==> src/rtl/step_clock_controller_pkg.sv <==
// Shared board-level constants for the step clock controller and the HEX display logic.
// Derived defaults assume the 50 MHz board clock.
package step_clock_controller_pkg;

  localparam int CLK_HZ      = 50_000_000;
  localparam int DEBOUNCE_MS = 10;
  localparam int RUN_HZ      = 1;

  localparam int DEF_DEBOUNCE_CYCLES = (CLK_HZ / 1000) * DEBOUNCE_MS;
  localparam int DEF_RUN_PERIOD      = CLK_HZ / RUN_HZ;
  localparam int DEF_COUNT_WIDTH     = 16;

  // Bits needed for a counter that runs 0..max_value-1 (never narrower than 1).
  function automatic int count_bits(input int max_value);
    return (max_value < 2) ? 1 : $clog2(max_value);
  endfunction

endpackage

==> src/rtl/debounce_filter.sv <==
// Two-flop synchronizer plus stable-time filter for an active-low pushbutton.
// pressed flips only after DEBOUNCE_CYCLES consecutive cycles of disagreement.
module debounce_filter
  import step_clock_controller_pkg::*;
#(
  parameter int DEBOUNCE_CYCLES = DEF_DEBOUNCE_CYCLES
) (
  input  logic clock,
  input  logic reset_n,
  input  logic raw_n,
  output logic pressed
);

  localparam int CW = count_bits(DEBOUNCE_CYCLES);
  localparam logic [CW-1:0] LAST = CW'(DEBOUNCE_CYCLES - 1);

  logic          r_sync1;
  logic          r_sync2;
  logic          r_pressed;
  logic [CW-1:0] r_count;
  logic          w_differs;

  assign w_differs = (~r_sync2) != r_pressed;

  always_ff @(posedge clock or negedge reset_n) begin
    if (!reset_n) begin
      r_sync1   <= 1'b1;
      r_sync2   <= 1'b1;
      r_pressed <= 1'b0;
      r_count   <= '0;
    end else begin
      r_sync1 <= raw_n;
      r_sync2 <= r_sync1;
      // Any cycle of agreement restarts the stable-time count.
      if (!w_differs) begin
        r_count <= '0;
      end else if (r_count == LAST) begin
        r_pressed <= ~r_pressed;
        r_count   <= '0;
      end else begin
        r_count <= r_count + CW'(1);
      end
    end
  end

  assign pressed = r_pressed;

endmodule

==> src/rtl/step_clock_controller.sv <==
// Single-domain clock-enable generator: debounced manual single-step or divided free-run,
// plus the strobe counter and the register reset held while the count is zero.
module step_clock_controller
  import step_clock_controller_pkg::*;
#(
  parameter int DEBOUNCE_CYCLES = DEF_DEBOUNCE_CYCLES,
  parameter int RUN_PERIOD      = DEF_RUN_PERIOD,
  parameter int COUNT_WIDTH     = DEF_COUNT_WIDTH
) (
  input  logic                   clock,
  input  logic                   reset_n,
  input  logic                   step_button_n,
  input  logic                   run_mode,
  output logic                   step_en,
  output logic [COUNT_WIDTH-1:0] cycle_count,
  output logic                   cpu_reset,
  output logic                   run_active,
  output logic                   button_pressed
);

  localparam int DW = count_bits(RUN_PERIOD);
  localparam logic [DW-1:0] DIV_LAST = DW'(RUN_PERIOD - 1);

  logic                   w_pressed;
  logic                   r_mode_sync1;
  logic                   r_mode_sync2;
  logic                   r_pressed_prev;
  logic                   r_manual_strobe;
  logic [DW-1:0]          r_divider;
  logic [COUNT_WIDTH-1:0] r_cycle_count;
  logic                   r_cpu_reset;
  logic                   w_run_strobe;
  logic                   w_step_en;
  logic [COUNT_WIDTH-1:0] w_next_count;

  debounce_filter #(
    .DEBOUNCE_CYCLES(DEBOUNCE_CYCLES)
  ) u_debounce (
    .clock   (clock),
    .reset_n (reset_n),
    .raw_n   (step_button_n),
    .pressed (w_pressed)
  );

  // The divider sits at 0 outside run mode, so the two strobe sources never overlap.
  assign w_run_strobe = r_mode_sync2 && (r_divider == DIV_LAST);
  assign w_step_en    = w_run_strobe | r_manual_strobe;
  assign w_next_count = r_cycle_count + COUNT_WIDTH'(w_step_en);

  always_ff @(posedge clock or negedge reset_n) begin
    if (!reset_n) begin
      r_mode_sync1    <= 1'b0;
      r_mode_sync2    <= 1'b0;
      r_pressed_prev  <= 1'b0;
      r_manual_strobe <= 1'b0;
      r_divider       <= '0;
      r_cycle_count   <= '0;
      r_cpu_reset     <= 1'b1;
    end else begin
      r_mode_sync1    <= run_mode;
      r_mode_sync2    <= r_mode_sync1;
      // The edge is consumed even in run mode, so a press during run is never replayed.
      r_pressed_prev  <= w_pressed;
      r_manual_strobe <= w_pressed & ~r_pressed_prev & ~r_mode_sync2;
      if (!r_mode_sync2 || r_divider == DIV_LAST) begin
        r_divider <= '0;
      end else begin
        r_divider <= r_divider + DW'(1);
      end
      r_cycle_count <= w_next_count;
      r_cpu_reset   <= (w_next_count == '0);
    end
  end

  assign step_en        = w_step_en;
  assign cycle_count    = r_cycle_count;
  assign cpu_reset      = r_cpu_reset;
  assign run_active     = r_mode_sync2;
  assign button_pressed = w_pressed;

endmodule

==> config.mk <==
export PLATFORM = asap7
export DESIGN_NAME = step_clock_controller
export DESIGN_NICKNAME = d
export VERILOG_FILES = /design/src/rtl/step_clock_controller_pkg.sv /design/src/rtl/debounce_filter.sv /design/src/rtl/step_clock_controller.sv
export SDC_FILE = /design/constraint.sdc
export NUM_CORES = 1
export LEC_CHECK = 0
export BUFFER_PORTS_ARGS = -buffer_cell BUFx2_ASAP7_75t_R
export CORE_MARGIN = 0.5
export CORE_UTILIZATION = 40
export CORNER = BC
export DETAILED_ROUTE_END_ITERATION = 6
export HOLD_SLACK_MARGIN = 8.0
export SLEW_MARGIN = 15
export SYNTH_ARGS = -nofsm -noshare
export SYNTH_HDL_FRONTEND = slang
export SYNTH_SLANG_ARGS = --single-unit
==> constraint.sdc <==
# times in ps, capacitances in fF
create_clock -name clock -period 494 [get_ports clock]
set_input_delay 24.7 -clock clock [delete_from_list [all_inputs] [get_ports clock]]
set_output_delay 24.7 -clock clock [all_outputs]
set_load 0.5 [all_outputs]
* Yosys cells after proc, flatten, opt, wreduce, memory -nomap -nowiden
Cells that the tools add are included.
Storage, ports and cells: flip-flop bits (word level) 69, latch bits 0, RAM bits 0, ROM bits 0, input port bits 4, output and inout port bits 20, word-level logic and storage cells 32, memories kept 0
Operators by class: add/subtract/negate cells 3, multiply operators 0, divide/modulo/power cells 0, magnitude comparators 0, equal/unequal tests 3, shifts and indexed selects 0, muxes and demuxes 3, bitwise gates (word level) 7, reduce and logical (&&, ||, !) cells 5
Operator list (number):
- 2-to-1 mux 19 bit | 2
- adder 26 x 1 -> 26 bit (second input constant) | 1
- equality test 26 bit (second input constant) | 1
- 2-to-1 mux 26 bit | 1
- adder 19 x 1 -> 19 bit (second input constant) | 1
- equality test 19 bit (second input constant) | 1
- adder 16 x 1 -> 16 bit | 1
- logical NOT 16 bit | 1
- NOT 1 bit | 4
- bitwise AND 1 bit | 2
- AND reduction 2 bit | 1
- logical AND 1 bit | 1
- logical NOT 1 bit | 1
- logical OR 1 bit | 1
- inequality test 1 bit | 1
- OR 1 bit | 1

* Longest topological paths before layout
Gate-level depths: netlist of run 1.
depth in word-level cells 5, mapped depth 10, gate-level depth less buffers 8

* Hierarchy
Synthesis of run 1 repeated with hierarchy kept, for this count alone.
Unflattened totals: cells, all modules 311, area total of the unflattened synthesis 49.135 um2
By module, submodules not included:
- step_clock_controller | instances 1, cells an instance 212, area an instance 33.024 um2, sequential area each 17.817 um2
- debounce_filter | instances 1, cells an instance 99, area an instance 16.111 um2, sequential area each 8.340 um2

* Least setup slack after synthesis of run 1
Ideal clock, no wire load.
path type reg2reg, start point register u_debounce.r_count[0], end point register u_debounce.r_count[18], library setup time 14.5 ps, arrival 305.2 ps, required time 479.5 ps, slack 174.2 ps, stages on the path, launching flop included 9, buffers on the path 0, clock period less this slack 319.8 ps, cell sequence DFFASRHQNx1 > OR5x1 > OR4x1 > OR4x1 > OR3x1 > OR3x1 > OR4x1 > XOR2x2 > AND2x4
Between the ends: cells in the longest elaborated chain, start to end 3, elaborated cells between the ends (all ways) 4, classes of those cells 1 x add/sub; 1 x eq/ne; 2 x mux
Ends and longest elaborated chain:
- start: declaration | RTL line debounce_filter.sv:20 | logic [CW-1:0] r_count;
- start signal: assignment | RTL line debounce_filter.sv:41 | r_count <= r_count + CW'(1);
- adder 19 x 1 -> 19 bit or equality test 19 bit (tied branches) | RTL line debounce_filter.sv:41, debounce_filter.sv:37
- 2-to-1 mux 19 bit (*) | RTL line debounce_filter.sv:37 | end else if (r_count == LAST) begin
- 2-to-1 mux 19 bit (*) | RTL line debounce_filter.sv:35 | if (!w_differs) begin
Mark *: on every way between the ends. The rest lies on a longest branch, timed or not. A chain may end at the register's enable or synchronous reset.

* Worst setup path in the final report of run 1
Same ends and word-level chain as after synthesis.

==> results.cfg, run 1 <==
[synth]
yosysWarnings = 1
netlist_area_sq_um = 48.9
syn-instance-count = 318
yosys.area_share.simple = 0.284
synth-compound-area-share = 0.0709
ys_seq_area_frac = 0.535
synth_top_area_share = 0.535
synth_xor_xnor_area_share = 0.0656
yosys.area.top_type = DFFASRHQNx1
yosysUniqueCellTypes = 24
yosys_register_bits = 69
synthAdderAreaFrac = 0
synth_comb_area_leader = simple AND/OR/NAND/NOR gates
synth.area.top_cells = DFFASRHQNx1, AND3x1, NAND2x1
avgSynthCellArea_sq_um = 0.154

[clock_tree]
clk_latency_ps = 46
ctsLongestPathBuffers = 2
cts_num_sinks = 69
cts_tree = done
cts_buffers = 9
root_buffer = BUFx4
htreeDepth = 3
cts_setup_buffers = 0
ctsResizeCount = 0
cts.clk_slew.worst_paths_ps = 17

[drt]
dr.pass1.iters = 3
wire_per_inst_um = 1.50
viasPerCell = 6.19
drc = 0
drtIter0Drc = 81
antenna_left = 0
routed-via-count = 3138
wirelength_um = 760

[place]
hpwl_um = 540
io_buffers = 23
placed_area_sq_um = 55.5
gp_congestion = 0.515

[sta]
fmax_ghz = 2.96
finalHoldViolations = 0
slew_viol_final = 0
fin_tns_setup_ps = 0
rsz0062_at_grt = no
skew_ps = 2.80
setup_violations = 0
period_share = 0.683
worst_pin_slew_ps = 138
period_minus_slack_ps = 337
max_slew_margin = 0.567

[floorplanning]
die_w_um = 12.1
die_h_um = 12.1
io_pins = 24
initial_utilization = 0.411
coreArea_sq_um = 119
fp-row-count = 40
dieArea_sq_um = 145

[final_layout]
n_antenna_cell = 0
nets = 426
drive_gt1_frac = 0.246
syn_to_final_growth_pct = 18.4
fin_area_sq_um = 58.0
fillers = 635

[setup_path]
slowest_stage = DFFASRHQNx1
cp-end-kind = register
cp.required_ps = 527
start_kind = register
cpMostUsedCell = OR4x1
max_stage_delay_ps = 55
cp_max_fo = 6
crit_chain = OR5x1 > OR4x1 > OR4x1 > OR3x1 > OR3x1 > OR4x1 > XOR2x2 > AND2x4
path_class = reg -> reg
crit_arrival_ps = 370

[global_routing]
track_usage = 0.0673
grt_pass1_wl_mm = 1.30
grt_max_degree = 43
grt_overflow_total = 0
grt_pass1_vias = 2929

[run_status]
status = finished, final reports clean

[power_and_ir_drop]
p_leak_nw = 26.5
cellPowerDensity_mw_per_mm2 = 5260
peakVddDrop_mv = 2.25

[worst_hold_path]
min-delay-path-class = in -> reg

[flow_run]
drv_cap = 0
final timing paths:
kind / from / to / slack [ps] / cells past startpoint
worst min-delay path: step_button_n / u_debounce.r_sync1 / 12 / 4
worst max register to register: u_debounce.r_count[0] / u_debounce.r_count[18] / 157 / 8
min in group asynchronous: reset_n / u_debounce.r_count[8] / 13 / 2
max in group asynchronous: reset_n / cpu_reset / 384 / 3
worst min register to register: u_debounce.r_sync1 / u_debounce.r_sync2 / 32 / 1
worst max-delay path: u_debounce.r_count[0] / u_debounce.r_count[18] / 157 / 8
flip-flops by register name (all words and copies together), names as in the netlist:
| register | flops |
|---|---|
| r_divider | 26 |
| u_debounce.r_count | 19 |
| u_debounce.r_sync2 | 1 |
| u_debounce.r_sync1 | 1 |
| cycle_count | 16 |
| u_debounce.pressed | 1 |
| cpu_reset | 1 |
| r_pressed_prev | 1 |
| r_mode_sync1 | 1 |
| run_active | 1 |
| r_manual_strobe | 1 |
where the power goes:
part | internal (mW) | total, mW | switching (mW)
sequential | 0.122 | 0.124 | 0.00265
combinational | 0.00513 | 0.0179 | 0.0127
clock | 0.0888 | 0.163 | 0.0737
total | 0.216 | 0.305 | 0.0891
kinds of logic (layout without fill, tap and decap cells):
| logic type | count (synthesis) | after routing |
|---|---|---|
| AND/OR/NAND/NOR | 152 | 152 |
| other | 1 | 69 |
| XOR/XNOR | 20 | 20 |
| buffers and inverters | 45 | 86 |
| AO/OA/AOI/OAI | 31 | 31 |
| flip-flops | 69 | 69 |
placed cells by master, fill, tap and decap left out, drive strengths merged, types with 5 or more instances in the layout:
master / n
AO21: 6
OR2: 15
TIEHI: 69
OAI21: 14
AND4: 6
DFFASRHQN: 69
INV: 41
OR5: 6
XNOR2: 14
OR4: 18
BUF: 45
AND3: 35
NAND2: 28
NOR2: 5
AND2: 18
OR3: 21
XOR2: 6
Yosys cell counts:
master	n
OR3x1	21
OAI21x1	14
OA21x2	4
NOR2x1	5
NAND2x1	28
AND4x1	6
AND2x2	17
OR5x1	6
OR4x1	18
XNOR2x2	14
AND3x1	35
OA211x2	1
XOR2x2	6
AOI21x1	2
BUFx3	2
AOI22x1	2
BUFx2	4
TIEHIx1	1
DFFASRHQNx1	69
AO21x1	6
AO22x1	2
AND2x4	1
OR2x2	15
INVx1	39
routing by layer:
layer / GRT usage / vias to the layer above / wire length (um) / share of wire
M1: - / 1208 / - / -
M2: 0.162 / 1799 / 334 / 0.44
M3: 0.129 / 107 / 373 / 0.49
M4: 0.0204 / 24 / 37 / 0.049
M5: 0.0199 / 0 / 15 / 0.020
M6: 0 / 0 / 0 / 0
M7: 0 / - / 0 / 0
worst max-delay path: cells and delay by family, from the launching register on:
family,cells,cell delay [ps]
and+or+nand+nor,7,239
xor gates and xnor gates,1,27
DFF,1,55
per-stage QoR:
step           setup WS (ps)  hold slack, ps  utilization  power (mW)  instances
6_report                 157            11.5        0.487       0.305        507
3_3_place_gp             165            25.8        0.467       0.144        484
4_1_cts                  158            10.1        0.487       0.308        507
5_1_grt                  149            9.13        0.487       0.316        507
2_1_floorplan            174           -1.09            -       0.139        386
3_5_place_dp             162            25.8        0.467       0.145        484
final cells by class:
type	instances	area (sq um)	area share
Clock buffer	14	1.75	0.0302
Clock inverter	2	0.160	0.00277
Inverter	39	1.71	0.0294
Multi-Input combinational cell	203	20.6	0.355
Sequential cell	69	26.2	0.451
Tap cell	80	2.33	0.0403
Tie cell	69	3.02	0.0521
Timing Repair Buffer	31	2.27	0.0392
timing repair:
item	in CTS	in global routing
hold buffers	7	0
setup endpoints to repair	0	0
endpoints found under the hold margin	22	0
(Power assumes the default switching activity.)
==> run 2, diff against run 1 <==
==> constraint.sdc (replaced) <==
# times in ps, capacitances in fF
create_clock -name clock -period 340 [get_ports clock]
set_input_delay 17 -clock clock [delete_from_list [all_inputs] [get_ports clock]]
set_output_delay 17 -clock clock [all_outputs]
set_load 0.5 [all_outputs]
==> run 2 against run 1 <==
Total power rose by 43%. Register-to-register slack got worse by 130 ps. Fmax rose by 8.3%. Critical path type unchanged. Highest routed layer unchanged.
==> results.cfg, run 2 (synthesis results as in run 1) <==
[run_status]
status = finished, final reports clean

[floorplanning]
die_h_um = 12.1
io_pins = 24
initial_utilization = 0.411
coreArea_sq_um = 119
fp-row-count = 40
die_w_um = 12.1
dieArea_sq_um = 145

[setup_path]
cp-end-kind = register
crit_arrival_ps = 344
cp_max_fo = 5
crit_chain = OR5x1 > OR4x1 > OR4x1 > OR3x1 > OR3x1 > OR4x1 > XOR2x2 > AND2x4
cpMostUsedCell = OR4x1
path_class = reg -> reg
cp.required_ps = 373
slowest_stage = DFFASRHQNx1
max_stage_delay_ps = 55
start_kind = register

[final_layout]
ff_latch_area_sq_um = 26.2
final_util = 0.492
regMostFlops = r_divider
syn_to_final_growth_pct = 19.5
nets = 434
multi_input_area_sq_um = 20.6
n_antenna_cell = 0
largest_register_ffs = 26
drive_gt1_frac = 0.258
fillers = 622
mostFrequentLayoutCells = DFFASRHQNx1, TIEHIx1, INVx1

[sta]
fin_tns_setup_ps = 0
skew_ps = 2.74
worst_pin_slew_ps = 210
rsz0062_at_grt = no
fmax_ghz = 3.21
setup_ws_ps = 28.3
setup_violations = 0
max_slew_margin = 0.344
period_minus_slack_ps = 312
slew_viol_final = 0
period_share = 0.917
finalHoldViolations = 0

[global_routing]
grt_overflow_total = 0
grt_pass1_wl_mm = 1.28
grt_pass1_vias = 2916
grt_max_degree = 58
track_usage = 0.0666

[worst_hold_path]
min-delay-path-class = in -> async

[clock_tree]
cts.clk_slew.worst_paths_ps = 16
cts_buffers = 9
ctsResizeCount = 0
cts_setup_buffers = 0
htreeDepth = 3
cts_tree = done
cts_num_sinks = 69
cts_hold_buf = 8
clk_latency_ps = 46
root_buffer = BUFx4
ctsLongestPathBuffers = 2

[drt]
dr_wl_m4_um = 41
viasPerCell = 6.24
routed-via-count = 3207
drc = 0
wl_m3_um = 373
drtIter0Drc = 56
dr.pass1.iters = 2
antenna_left = 0
wire_per_inst_um = 1.49
wirelength_um = 765
wl_m2_um = 331

[place]
place_ws_ps = 31.2
io_buffers = 23
gp_congestion = 0.556
hpwl_um = 538

[power_and_ir_drop]
cellPowerDensity_mw_per_mm2 = 7450
p_leak_nw = 27.4
peakVddDrop_mv = 3.96

[flow_run]
drv_cap = 0
[run 2: changes by cell type in the layout (fill, tap and decap cells not counted), sizes merged]
cell,delta
BUF,+9
INV,-2
[run 2: path summary, 6_finish.rpt]
check | start | endpoint | slack (ps) | cells past startpoint
worst min register to register | r_mode_sync1 | run_active | 32 | 1
max in group asynchronous | reset_n | u_debounce.r_count[12] | 232 | 3
worst max-delay path | u_debounce.r_count[0] | u_debounce.r_count[18] | 28 | 8
worst min-delay path | reset_n | u_debounce.r_count[8] | 11 | 2
worst max register to register | u_debounce.r_count[0] | u_debounce.r_count[18] | 28 | 8
min in group clock | step_button_n | u_debounce.r_sync1 | 16 | 5
[run 2: layer usage]
layer,vias up,share of wire,global-route usage
M5,0,0.024,0.0275
M6,0,0,0
M1,1223,-,-
M3,110,0.49,0.126
M2,1853,0.43,0.159
M7,-,0,0
M4,21,0.054,0.0169
[run 2: report_power, final]
part | internal [mW] | switching (mW) | total [mW]
combinational | 0.00813 | 0.0186 | 0.0267
clock | 0.127 | 0.101 | 0.228
sequential | 0.177 | 0.00392 | 0.181
total | 0.312 | 0.124 | 0.436
[run 2: layout make-up]
cell class / count / share of cell area
tie cells: 69 / 0.0516
well taps: 80 / 0.0399
repair buffers: 39 / 0.0503
multi-input cells: 203 / 0.351
inverters: 39 / 0.0292
clock buffers: 15 / 0.0304
flip-flops and latches: 69 / 0.447
[run 2: through the flow]
stage                     total power, mW  instance area, sq um  hold WS (ps)  cells
after floorplan                     0.202                  51.9         -8.79    386
after global placement              0.210                  56.1          18.1    490
after detailed placement            0.210                  56.1          18.2    490
after CTS                           0.441                  58.4          8.93    513
after global routing                0.451                  58.5          14.0    514
final                               0.436                  58.5          10.9    514
[run 2: critical path: cells and delay by family (launching register included)]
kind	cells	cell delay [ps]
xor gates and xnor gates	1	27
DFF	1	55
and+or+nand+nor	7	216
==> run 3, diff against run 2 <==
--- a/config.mk
+++ b/config.mk
@@ -9,6 +9,7 @@
 export CORE_MARGIN = 0.5
 export CORE_UTILIZATION = 40
 export CORNER = BC
+export CTS_BUF_LIST = BUFx8_ASAP7_75t_R
 export DETAILED_ROUTE_END_ITERATION = 6
 export HOLD_SLACK_MARGIN = 8.0
 export SLEW_MARGIN = 15
==> run 3 against run 2 <==
Wire length up 0.13%. Global-route usage up 0.068 points. Combinational power down 3%. Clock power is 7% higher. Worst hold slack got worse by 3.6 ps. Final area unchanged. Final cell count is 0.58% lower. Count of clock-buffer cells in the layout down 5. Setup slack improved by 0.26 ps. Core utilization is the same. Fmax hardly changed. Sequential power hardly changed. Critical endpoint unchanged. Largest cell class unchanged.
==> results.cfg, run 3 (synthesis results as in run 1) <==
[setup_path]
r2r_slack_ps = 29
max_stage_delay_ps = 54
slowest_stage = DFFASRHQNx1
cp-end-kind = register
timing.rr.start = u_debounce.r_count[0]
rr_endpoint = u_debounce.r_count[18]
path_buf_inv = 0
crit_chain = OR5x1 > OR4x1 > OR4x1 > OR3x1 > OR3x1 > OR4x1 > XOR2x2 > AND2x4
cp.required_ps = 366
start_kind = register
cp_top_family = simple AND/OR/NAND/NOR gates
worst-r2r-cell-count = 8
path_class = reg -> reg
cp_max_fo = 5
crit_arrival_ps = 337
cpMostUsedCell = OR4x1

[power_and_ir_drop]
p_leak_nw = 27.5
cellPowerDensity_mw_per_mm2 = 7710
peakVddDrop_mv = 3.39

[flow_run]
drv_cap = 0

[floorplanning]
dieArea_sq_um = 145
fp-row-count = 40
initial_utilization = 0.411
io_pins = 24
die_w_um = 12.1
die_h_um = 12.1
coreArea_sq_um = 119

[place]
placed_area_sq_um = 56.1
hpwl_um = 538
io_buffers = 23
gp_congestion = 0.556

[sta]
setup_violations = 0
fin_tns_setup_ps = 0
period_share = 0.916
rsz0062_at_grt = no
period_minus_slack_ps = 311
fmax_ghz = 3.21
worst_pin_slew_ps = 209
skew_ps = 2.82
finalHoldViolations = 0
slew_viol_final = 0
max_slew_margin = 0.346

[clock_tree]
cts.clk_slew.worst_paths_ps = 11
cts_num_sinks = 69
root_buffer = BUFx8
cts_setup_buffers = 0
clk_latency_ps = 41
htreeDepth = 3
cts_tree = done
ctsLongestPathBuffers = 2
cts_buffers = 9

[drt]
drc = 0
wire_per_inst_um = 1.50
wirelength_um = 766
dr.pass1.iters = 4
antenna_left = 0
viasPerCell = 6.20
drtIter0Drc = 62
routed-via-count = 3170

[global_routing]
grt_pass1_wl_mm = 1.28
grt_pass1_vias = 2924
grt_overflow_total = 0
track_usage = 0.0673
grt_max_degree = 58

[final_layout]
nets = 431
n_antenna_cell = 0
regMostFlops = r_divider
final_util = 0.492
largest_register_ffs = 26
mostFrequentLayoutCells = DFFASRHQNx1, TIEHIx1, INVx1
syn_to_final_growth_pct = 19.5
drive_gt1_frac = 0.246
fin_area_sq_um = 58.5

[worst_hold_path]
min-delay-path-class = in -> async

[run_status]
status = finished, final reports clean
-- run 3: cell count changes in the layout (fill, tap and decap cells not counted) --
cell	before	now
BUFx4	9	0
BUFx8	1	10
BUFx2	35	29
INVx1	39	42
BUFx12	2	0
INVx2	0	2
-- run 3: cell type report --
class,instances,area [sq um]
Inverter,39,1.71
Clock buffer,10,1.75
Fill cell,630,60.5
Timing Repair Buffer,36,2.73
Sequential cell,69,26.2
Multi-Input combinational cell,203,20.6
Tap cell,80,2.33
Tie cell,69,3.02
Clock inverter,5,0.248
-- run 3: stage by stage --
step	power (mW)	setup WS, ps	cells	hold WS (ps)
final	0.451	28.6	511	7.26
after detailed placement	0.210	31.2	490	18.2
after floorplan	0.202	20.2	386	-8.79
after global routing	0.467	23.3	511	9.93
after CTS	0.456	29.0	511	9.53
after global placement	0.210	33.6	490	18.1
-- run 3: worst max path at each step --
stage,start,to,cells after the start
after CTS,u_debounce.r_count[0],u_debounce.r_count[18],8
after detailed placement,u_debounce.r_count[0],u_debounce.r_count[18],8
after global placement,u_debounce.r_count[0],u_debounce.r_count[18],8
after global routing,u_debounce.r_count[0],u_debounce.r_count[18],8
after floorplan,u_debounce.r_count[0],u_debounce.r_count[18],8
final,u_debounce.r_count[0],u_debounce.r_count[18],8
-- run 3: power breakdown --
part / total [mW] / leakage, nW / switching [mW] / internal [mW]
registers: 0.182 / 7.01 / 0.00391 / 0.178
logic: 0.0260 / 18.8 / 0.0184 / 0.00756
clock network: 0.243 / 1.64 / 0.107 / 0.136
-- run 3: timing repair --
action | in CTS | in global routing
hold endpoints to repair | 2 | 0
gates resized for setup | 0 | 0
hold buffers | 6 | 0
-- run 3: layer usage --
metal | up-vias | global-route usage | wire (um)
M1 | 1217 | - | -
M2 | 1823 | 0.161 | 330
M3 | 110 | 0.127 | 374
M4 | 20 | 0.0201 | 43
M5 | 0 | 0.0250 | 17
M6 | 0 | 0 | 0
M7 | - | 0 | 0
-- run 3: worst reg2reg max path: cells and delay by family (launching register included) --
family / cells / stage delay, ps
flip-flops: 1 / 54
AND/OR/NAND/NOR: 7 / 218
XOR/XNOR: 1 / 27
